### config.mk
export PLATFORM = asap7
export DESIGN_NAME = mem_access_unit_flat
export DESIGN_NICKNAME = d
export VERILOG_FILES = /design/src/rtl/mem_access_unit_pkg.sv /design/src/rtl/mem_access_unit_if.sv /design/src/rtl/mem_access_unit_load_align.sv /design/src/rtl/mem_access_unit.sv /design/src/flat_wrapper.sv
export SDC_FILE = /design/constraint.sdc
export NUM_CORES = 1
export LEC_CHECK = 0
export ABC_AREA = 1
export BUFFER_PORTS_ARGS = -buffer_cell BUFx2_ASAP7_75t_R
export CORE_ASPECT_RATIO = 2
export CORE_MARGIN = 1
export CORE_UTILIZATION = 40
export CORNER = BC
export CTS_BUF_LIST = BUFx4_ASAP7_75t_R BUFx8_ASAP7_75t_R
export DETAILED_ROUTE_END_ITERATION = 10
export PLACE_DENSITY_LB_ADDON = 0.05
export SYNTH_ARGS = -nofsm -noshare
export SYNTH_HDL_FRONTEND = slang
export SYNTH_SLANG_ARGS = --single-unit
### constraint.sdc
# times in ps, capacitances in fF
create_clock -name clk -period 250 [get_ports clk]
set_input_delay 12.5 -clock clk [delete_from_list [all_inputs] [get_ports clk]]
set_output_delay 12.5 -clock clk [all_outputs]
set_load 2 [all_outputs]
### src/rtl/mem_access_unit_pkg.sv
// Shared types, funct3 constants and store-lane helpers for mem_access_unit.
package mem_access_unit_pkg;

  typedef enum logic [1:0] {
    ST_IDLE = 2'd0,
    ST_BUSY = 2'd1,
    ST_DONE = 2'd2
  } state_t;

  localparam logic [2:0] F3_LB  = 3'b000;
  localparam logic [2:0] F3_LH  = 3'b001;
  localparam logic [2:0] F3_LW  = 3'b010;
  localparam logic [2:0] F3_LBU = 3'b100;
  localparam logic [2:0] F3_LHU = 3'b101;

  localparam logic [7:0] TIMEOUT_LIMIT = 8'd255;

  // Halfwords must be 2-byte aligned, words 4-byte aligned; bytes never fault.
  function automatic logic is_misaligned(input logic [1:0] sz, input logic [1:0] off);
    case (sz)
      2'b01:   is_misaligned = off[0];
      2'b10:   is_misaligned = (off != 2'b00);
      default: is_misaligned = 1'b0;
    endcase
  endfunction

  function automatic logic [3:0] store_strb(input logic [1:0] sz, input logic [1:0] off);
    case (sz)
      2'b00:   store_strb = 4'b0001 << off;
      2'b01:   store_strb = 4'b0011 << off;
      default: store_strb = 4'b1111;
    endcase
  endfunction

  function automatic logic [31:0] store_data(input logic [1:0] sz, input logic [31:0] d);
    case (sz)
      2'b00:   store_data = {4{d[7:0]}};
      2'b01:   store_data = {2{d[15:0]}};
      default: store_data = d;
    endcase
  endfunction

endpackage

### src/rtl/mem_access_unit_if.sv
// Word-oriented memory bus between mem_access_unit (master) and the memory (slave).
interface mem_access_unit_if;
  logic        bus_req;
  logic        bus_we;
  logic [31:0] bus_addr;
  logic [31:0] bus_wdata;
  logic [3:0]  bus_wstrb;
  logic        bus_ack;
  logic [31:0] bus_rdata;

  modport master (
    output bus_req, bus_we, bus_addr, bus_wdata, bus_wstrb,
    input  bus_ack, bus_rdata
  );

  modport slave (
    input  bus_req, bus_we, bus_addr, bus_wdata, bus_wstrb,
    output bus_ack, bus_rdata
  );
endinterface

### src/rtl/mem_access_unit_load_align.sv
// load_align: moves the addressed byte/half of a read word to bit 0 and extends it.
module load_align
  import mem_access_unit_pkg::*;
(
  input  logic [31:0] i_word,
  input  logic [1:0]  i_off,
  input  logic [2:0]  i_size,
  output logic [31:0] o_data
);

  logic [31:0] w_shifted;

  assign w_shifted = i_word >> {i_off, 3'b000};

  always_comb begin
    o_data = w_shifted;
    case (i_size)
      F3_LB:   o_data = {{24{w_shifted[7]}}, w_shifted[7:0]};
      F3_LH:   o_data = {{16{w_shifted[15]}}, w_shifted[15:0]};
      F3_LW:   o_data = w_shifted;
      F3_LBU:  o_data = {24'd0, w_shifted[7:0]};
      F3_LHU:  o_data = {16'd0, w_shifted[15:0]};
      default: o_data = w_shifted;
    endcase
  end

endmodule

### src/rtl/mem_access_unit.sv
// MEM-stage load/store sequencer: IDLE -> BUSY (bus held) -> DONE (pipeline advances).
// Optional bus timeout with bus_err output when MEM_TIMEOUT_EN is defined.
module mem_access_unit
  import mem_access_unit_pkg::*;
(
  input  logic              clk,
  input  logic              rst,
  input  logic              mem_req,
  input  logic              mem_we,
  input  logic [2:0]        mem_size,
  input  logic [31:0]       mem_addr,
  input  logic [31:0]       mem_wdata,
  output logic              mem_stall,
  output logic [31:0]       mem_rdata,
  output logic              rdata_valid,
  output logic              misalign,
  mem_access_unit_if.master bus
`ifdef MEM_TIMEOUT_EN
  ,
  output logic              bus_err
`endif
);

  state_t      r_state;
  logic        r_bus_req;
  logic        r_bus_we;
  logic [31:0] r_bus_addr;
  logic [31:0] r_bus_wdata;
  logic [3:0]  r_bus_wstrb;
  logic [2:0]  r_size;
  logic [1:0]  r_off;
  logic [31:0] r_mem_rdata;
  logic        r_rdata_valid;
  logic        r_misalign;
  logic        w_misaligned;
  logic [31:0] w_load_data;
`ifdef MEM_TIMEOUT_EN
  logic [7:0]  r_cnt;
  logic        r_bus_err;
`endif

  assign w_misaligned = mem_req && is_misaligned(mem_size[1:0], mem_addr[1:0]);
  assign mem_stall    = mem_req && (r_state != ST_DONE) && !w_misaligned;

  load_align u_load_align (
    .i_word (bus.bus_rdata),
    .i_off  (r_off),
    .i_size (r_size),
    .o_data (w_load_data)
  );

  always_ff @(posedge clk) begin
    if (rst) begin
      r_state       <= ST_IDLE;
      r_bus_req     <= 1'b0;
      r_bus_we      <= 1'b0;
      r_bus_addr    <= 32'd0;
      r_bus_wdata   <= 32'd0;
      r_bus_wstrb   <= 4'd0;
      r_size        <= 3'd0;
      r_off         <= 2'd0;
      r_mem_rdata   <= 32'd0;
      r_rdata_valid <= 1'b0;
      r_misalign    <= 1'b0;
`ifdef MEM_TIMEOUT_EN
      r_cnt         <= 8'd0;
      r_bus_err     <= 1'b0;
`endif
    end else begin
      r_rdata_valid <= 1'b0;
      r_misalign    <= 1'b0;
`ifdef MEM_TIMEOUT_EN
      r_bus_err     <= 1'b0;
`endif
      case (r_state)
        ST_IDLE: begin
          if (w_misaligned) begin
            r_misalign <= 1'b1;
          end else if (mem_req) begin
            r_state     <= ST_BUSY;
            r_bus_req   <= 1'b1;
            r_bus_we    <= mem_we;
            r_bus_addr  <= {mem_addr[31:2], 2'b00};
            r_bus_wdata <= mem_we ? store_data(mem_size[1:0], mem_wdata) : 32'd0;
            r_bus_wstrb <= mem_we ? store_strb(mem_size[1:0], mem_addr[1:0]) : 4'd0;
            r_size      <= mem_size;
            r_off       <= mem_addr[1:0];
`ifdef MEM_TIMEOUT_EN
            r_cnt       <= 8'd0;
`endif
          end
        end
        ST_BUSY: begin
          if (bus.bus_ack) begin
            r_state   <= ST_DONE;
            r_bus_req <= 1'b0;
            if (!r_bus_we) begin
              r_mem_rdata   <= w_load_data;
              r_rdata_valid <= 1'b1;
            end
`ifdef MEM_TIMEOUT_EN
          end else if (r_cnt + 8'd1 == TIMEOUT_LIMIT) begin
            // Give up: release the pipeline with a zero result and flag the error.
            r_state   <= ST_DONE;
            r_bus_req <= 1'b0;
            r_bus_err <= 1'b1;
            r_cnt     <= TIMEOUT_LIMIT;
            if (!r_bus_we) begin
              r_mem_rdata   <= 32'd0;
              r_rdata_valid <= 1'b1;
            end
          end else begin
            r_cnt <= r_cnt + 8'd1;
`endif
          end
        end
        ST_DONE: r_state <= ST_IDLE;
        default: r_state <= ST_IDLE;
      endcase
    end
  end

  assign bus.bus_req   = r_bus_req;
  assign bus.bus_we    = r_bus_we;
  assign bus.bus_addr  = r_bus_addr;
  assign bus.bus_wdata = r_bus_wdata;
  assign bus.bus_wstrb = r_bus_wstrb;
  assign mem_rdata     = r_mem_rdata;
  assign rdata_valid   = r_rdata_valid;
  assign misalign      = r_misalign;
`ifdef MEM_TIMEOUT_EN
  assign bus_err       = r_bus_err;
`endif

endmodule
### src/flat_wrapper.sv
// flat-port wrapper written by rule: the top's interface ports become plain ports
module mem_access_unit_flat import mem_access_unit_pkg::*;
  (clk, rst, mem_req, mem_we, mem_size, mem_addr, mem_wdata, mem_stall, mem_rdata, rdata_valid, misalign, bus_bus_req, bus_bus_we, bus_bus_addr, bus_bus_wdata, bus_bus_wstrb, bus_bus_ack, bus_bus_rdata);
  mem_access_unit_if bus_i ();
  input  logic clk;
  input  logic rst;
  input  logic mem_req;
  input  logic mem_we;
  input  logic [2:0] mem_size;
  input  logic [31:0] mem_addr;
  input  logic [31:0] mem_wdata;
  output logic mem_stall;
  output logic [31:0] mem_rdata;
  output logic rdata_valid;
  output logic misalign;
  output wire logic [$bits(bus_i.bus_req)-1:0] bus_bus_req;
  output wire logic [$bits(bus_i.bus_we)-1:0] bus_bus_we;
  output wire logic [$bits(bus_i.bus_addr)-1:0] bus_bus_addr;
  output wire logic [$bits(bus_i.bus_wdata)-1:0] bus_bus_wdata;
  output wire logic [$bits(bus_i.bus_wstrb)-1:0] bus_bus_wstrb;
  input wire logic [$bits(bus_i.bus_ack)-1:0] bus_bus_ack;
  input wire logic [$bits(bus_i.bus_rdata)-1:0] bus_bus_rdata;
  assign bus_bus_req = bus_i.bus_req;
  assign bus_bus_we = bus_i.bus_we;
  assign bus_bus_addr = bus_i.bus_addr;
  assign bus_bus_wdata = bus_i.bus_wdata;
  assign bus_bus_wstrb = bus_i.bus_wstrb;
  assign bus_i.bus_ack = bus_bus_ack;
  assign bus_i.bus_rdata = bus_bus_rdata;
  mem_access_unit u_core (.clk(clk), .rst(rst), .mem_req(mem_req), .mem_we(mem_we), .mem_size(mem_size), .mem_addr(mem_addr), .mem_wdata(mem_wdata), .mem_stall(mem_stall), .mem_rdata(mem_rdata), .rdata_valid(rdata_valid), .misalign(misalign), .bus(bus_i));
endmodule
# Word-level counts from Yosys, hierarchy flattened
# Cells that the tools add are included.
[totals]
register_bits = 109
in_bits = 104
out_inout_bits = 105
wordCells = 60
[classes]
n_eq_ne = 10
n_shift = 3
muxes = 16
n_bitwise = 5
n_reduce_logical = 15
[ops]
columns = ["op", "n"]
rows = [
  ["$pmux 32 s4", 1],
  ["$pmux 32 s2", 1],
  ["$mux 32", 1],
  ["$shr 32x5->32", 1],
  ["$reduce_and 3->1", 3],
  ["$ne 2x2->1 const B", 4],
  ["$pmux 4 s2", 1],
  ["$eq 3x3->1 const B", 2],
  ["$mux 2", 3],
  ["$mux 1", 5],
  ["$not 1->1", 5],
  ["$eq 2x1->1 const B", 2],
  ["$logic_not 2->1", 2],
  ["$mux 4", 1],
  ["$pmux 1 s2", 2],
  ["$pmux 2 s2", 1],
  ["$reduce_and 4->1", 1],
  ["$reduce_bool 2->1", 2],
  ["$shl 1x2->4 const A", 1],
  ["$shl 2x2->4 const A", 1],
  ["$eq 3x1->1 const B", 1],
  ["$logic_and 1x1->1", 3],
  ["$logic_not 3->1", 1],
  ["$reduce_or 3->1", 1],
  ["other kinds (3)", 3],
]

# Longest topological paths before layout
[logic_depth]
word_depth = 5
depth_mapped = 8
mapped_depth_nobuf = 7

# By module
# Synthesis repeated with hierarchy kept, for this count alone.
[hier_totals]
cells_unflattened = 837
hier_area_um2 = 106.798
[modules_own_cells]
columns = ["mod", "n_inst", "cells_each", "area_each_um2", "seq_area_each_um2"]
rows = [
  ["mem_access_unit", 1, 673, 88.238, 31.784],
  ["load_align", 1, 164, 18.560, 0.000],
]

# Worst setup path before layout
# OpenSTA, ideal clock, no wires.
[synth_path]
path_kind = "flip-flop to flip-flop"
start = "reg u_core.r_state[1]"
end = "reg u_core.r_mem_rdata[11] (netlist: u_core.mem_rdata[11])"
setup_ps = 14.5
arrival_time_ps = 160.2
t_required_ps = 235.5
path_slack_ps = 75.3
path_stages_with_launch = 7
path_buffers = 1
period_less_slack_ps = 174.7
cell_sequence = "DFFHQNx1 -> INVx1 -> OR3x1 -> NOR2x1 -> BUFx2 -> OAI21x1 -> AOI21x1"
[synth_via]
elab_chain_len = 2
[synth_lines]
columns = ["item", "line_no", "text"]
rows = [
  ["start, declared", "mem_access_unit.sv:24", "state_t r_state;"],
  ["start signal, assigned", "mem_access_unit.sv:54", "r_state <= ST_IDLE;"],
  ["start signal, assigned", "mem_access_unit.sv:80", "r_state <= ST_BUSY;"],
  ["start signal, assigned", "mem_access_unit.sv:95", "r_state <= ST_DONE;"],
  ["$eq 2x1->1", "mem_access_unit.sv:75", "case (r_state)"],
  ["$reduce_and 3->1 (no line)", "-", ""],
  ["end signal, assigned", "mem_access_unit.sv:98", "r_mem_rdata <= w_load_data;"],
  ["end, declared", "mem_access_unit.sv:32", "logic [31:0] r_mem_rdata;"],
]
# Every way passes these cells.
# A chain may end at the register's enable or synchronous reset.

# Worst setup path in the final report
[layout_path]
start = "reg u_core.r_off[0]"
end = "reg u_core.r_mem_rdata[13] (netlist: u_core.mem_rdata[13])"
[layout_via]
elab_chain_len = 2
[layout_lines]
columns = ["item", "line_no", "text"]
rows = [
  ["start, declared", "mem_access_unit.sv:31", "logic [1:0] r_off;"],
  ["start signal, assigned", "mem_access_unit.sv:87", "r_off <= mem_addr[1:0];"],
  ["$shr 32x5->32", "mem_access_unit_load_align.sv:13", "assign w_shifted = i_word >> {i_off, 3'b000};"],
  ["$pmux 32 s4", "mem_access_unit_load_align.sv:17", "case (i_size)"],
]
# Every way passes these cells.

==> metrics.txt <==
CP endpoint kind=register; RSZ-0062 raised after global routing=no; max-capacitance violation count=0; cells on worst reg2reg path=6; vias=7629; synthesized area per cell=0.1183 µm²; Min Hold Slack=2.817 ps; CP max FO=16; row count=81; f_max=4935 MHz; antenna-violating nets left=0; period utilization=81.05%; final cell count without fillers=1266; async set or reset register ratio after synthesis=0%; CP Depth=6; Rel. slew slack=67.61%; WP data arrival=238 ps; Max clock buf depth=2; initial drt markers=84; worst-skew pair later-pin latency=45 ps; via/cell ratio=6.026; Hold Path Stages=4; first-pass GRT wire length=3.922 mm; Synth Instances=819; diodes inserted=0; power per standard cell area=13650 nW/µm²; leakage=0.07578 µW; CTS sink cnt=109; Cells after DPL=1156; routed len/inst=2.017 µm; synth warn=1; hold path start=mem_wdata[5]; Post-CTS Setup Inserts=0; Slowest cell on crit path=DFFHQNx1; Ports=209; Seq/Total Area, Yosys=32.81%; CP cell instances=NAND2x1 > AOI21x1 > NOR2x1 > AOI21x1 > BUFx6f > AOI21x1; full die area=312.2 µm²; crit path time final=202.6 ps; cell mode on critical path=AOI21x1; worst hold endpoint=u_core.bus.bus_wdata[5]$_SDFFE_PP0P_; chip height=24.01 µm; Crit Reg-Reg Endpoint=u_core.mem_rdata[13]$_SDFFE_PP0P_; #FFs+latches synth=109; Setup TNS=0 ps; largest net degree at the start of global routing=47; DRC Markers=0; core footprint=239.7 µm²; Synth cell types=24; final WL=2.553 mm; status=completed; IO buf count=206; hpwl dp=1.986 mm; Pre-Repair DR Iteration Count=3; reg2reg start=u_core.r_off[0]$_SDFFE_PP0P_; share of layout cells above drive strength 1=38.41%; Synth Cell Area=96.88 µm²; Fillers=1396; total grt overflow=0; worst slew pin tran=103.7 ps; final setup vio count=0; Critical Path RT=286 ps; most common cell after layout, fill and taps aside=BUFx2; Clock transition at path regs=19 ps; Num CTS Buffers=9; worst vdd ir=8155 µV; Initial Utilization=40.41%; Crit Path Category=register to register; most frequently used flop master after synthesis=DFFHQNx1; H-tree levels=3; worst reg2reg setup slack=47 ps; CP max stage delay=62 ps; CTS tree=built; commonest cells after routing, fill and taps aside=300 x BUFx2, 156 x AOI21x1, 141 x NAND2x1, 116 x INVx1, 109 x DFFHQNx1; root buffer cell=BUFx8; Tot GR Track Use=10.12%; Worst path top cell family by delay=flip-flops; Hold Crit Class=primary input to register; skew final=3.487 ps; final hold violations=0; vias in the first global route=7411; Die Wd=13.00 µm; final core utilization=51.99%; Nets=1203; Worst Path Buf+Inv=1; Slew Limit Fails=0; type of origin of the critical path=register; routability cong.=0.5275; Syn-to-layout area delta=28.64%
[state kept, by name, summed over array words and instances, names as in the netlist, 2 cells and up]
name / cells
u_core.bus.bus_wstrb: 4
u_core.r_size: 3
u_core.bus.bus_wdata: 32
u_core.bus.bus_addr: 30
u_core.r_state: 2
u_core.mem_rdata: 32
u_core.r_off: 2
[worst min-delay path: cells and delay by family]
family	cells	cell delay, ps
buf+inv	1	15
simple gates	2	25
compound gates	1	7
[through the flow]
stage / power [µW] / cell area, µm² / setup WS, ps
3_3_place_gp: 1211 / 114.7 / 49.36
4_1_cts: 1715 / 124.6 / 49.37
6_report: 1701 / 124.6 / 47.37
2_1_floorplan: 1091 / 96.93 / 75.27
5_1_grt: 1752 / 124.6 / 41.16
3_5_place_dp: 1211 / 114.7 / 47.33
[worst max path at each step]
| stage | endpoint | startpoint |
|---|---|---|
| finish | u_core.mem_rdata[13]$_SDFFE_PP0P_ | u_core.r_off[0]$_SDFFE_PP0P_ |
| global route | u_core.mem_rdata[9]$_SDFFE_PP0P_ | u_core.r_off[0]$_SDFFE_PP0P_ |
| CTS | u_core.mem_rdata[12]$_SDFFE_PP0P_ | u_core.r_off[0]$_SDFFE_PP0P_ |
| detailed placement | u_core.mem_rdata[9]$_SDFFE_PP0P_ | u_core.r_off[0]$_SDFFE_PP0P_ |
| global placement | u_core.mem_rdata[11]$_SDFFE_PP0P_ | u_core.r_off[0]$_SDFFE_PP0P_ |
| floorplan | u_core.mem_rdata[11]$_SDFFE_PP0P_ | u_core.r_state[1]$_SDFFE_PP0P_ |
[routing by layer]
| layer | share of wire (%) | wire, µm | GRT usage [%] |
|---|---|---|---|
| M7 | 0 | 0 | 0 |
| M6 | 0 | 0 | 0 |
| M5 | 3.9 | 100 | 3.181 |
| M4 | 7.3 | 187 | 3.854 |
| M3 | 55 | 1413 | 22.86 |
| M2 | 33 | 852 | 18.87 |
[cells in the mapped netlist, types with 7 or more instances]
cell type	count	area, µm²
AOI21x1	156	18.20
NAND2x1	141	12.33
INVx1	116	5.074
DFFHQNx1	109	31.78
OAI21x1	85	9.914
AND2x2	53	4.636
BUFx2	41	2.989
NOR2x1	30	2.624
AO21x1	18	1.575
OA21x2	17	1.735
BUFx3	13	1.137
AND3x1	12	1.050
AOI211x1	7	1.225
[cell type report]
cell class	instances	area, µm²	area share (%)
timing repair buffer	329	24.87	19.96
inverter	120	5.307	4.258
sequential	109	31.78	25.50
clock buffer	9	1.575	1.263
tie	2	0.08748	0.07019
clock inverter	7	1.516	1.217
multi-input combinational	528	54.76	43.94
tap	162	4.724	3.790
[report_power, final]
group / internal [µW] / total, µW / switching [µW] / leakage [µW]
Sequential: 708 / 723 / 14.6 / 0.0178
Clock: 196 / 485 / 289 / 0.00216
Combinational: 198 / 493 / 295 / 0.0558
Total: 1100 / 1700 / 598 / 0.0758
[timing repair]
item	4_1_cts	5_1_grt
gates resized for setup	0	0
endpoints found under the hold margin	70	0
hold buffers	94	0
setup endpoints to repair	0	0
[cells by family after synthesis]
kind of cell	synth area share [%]
buffers and inverters	10.76
and+or+nand+nor	22.69
AOI/OAI and AO/OA	33.69
other	0.04515
DFF	32.81
Power figures use the tool's default switching activity.
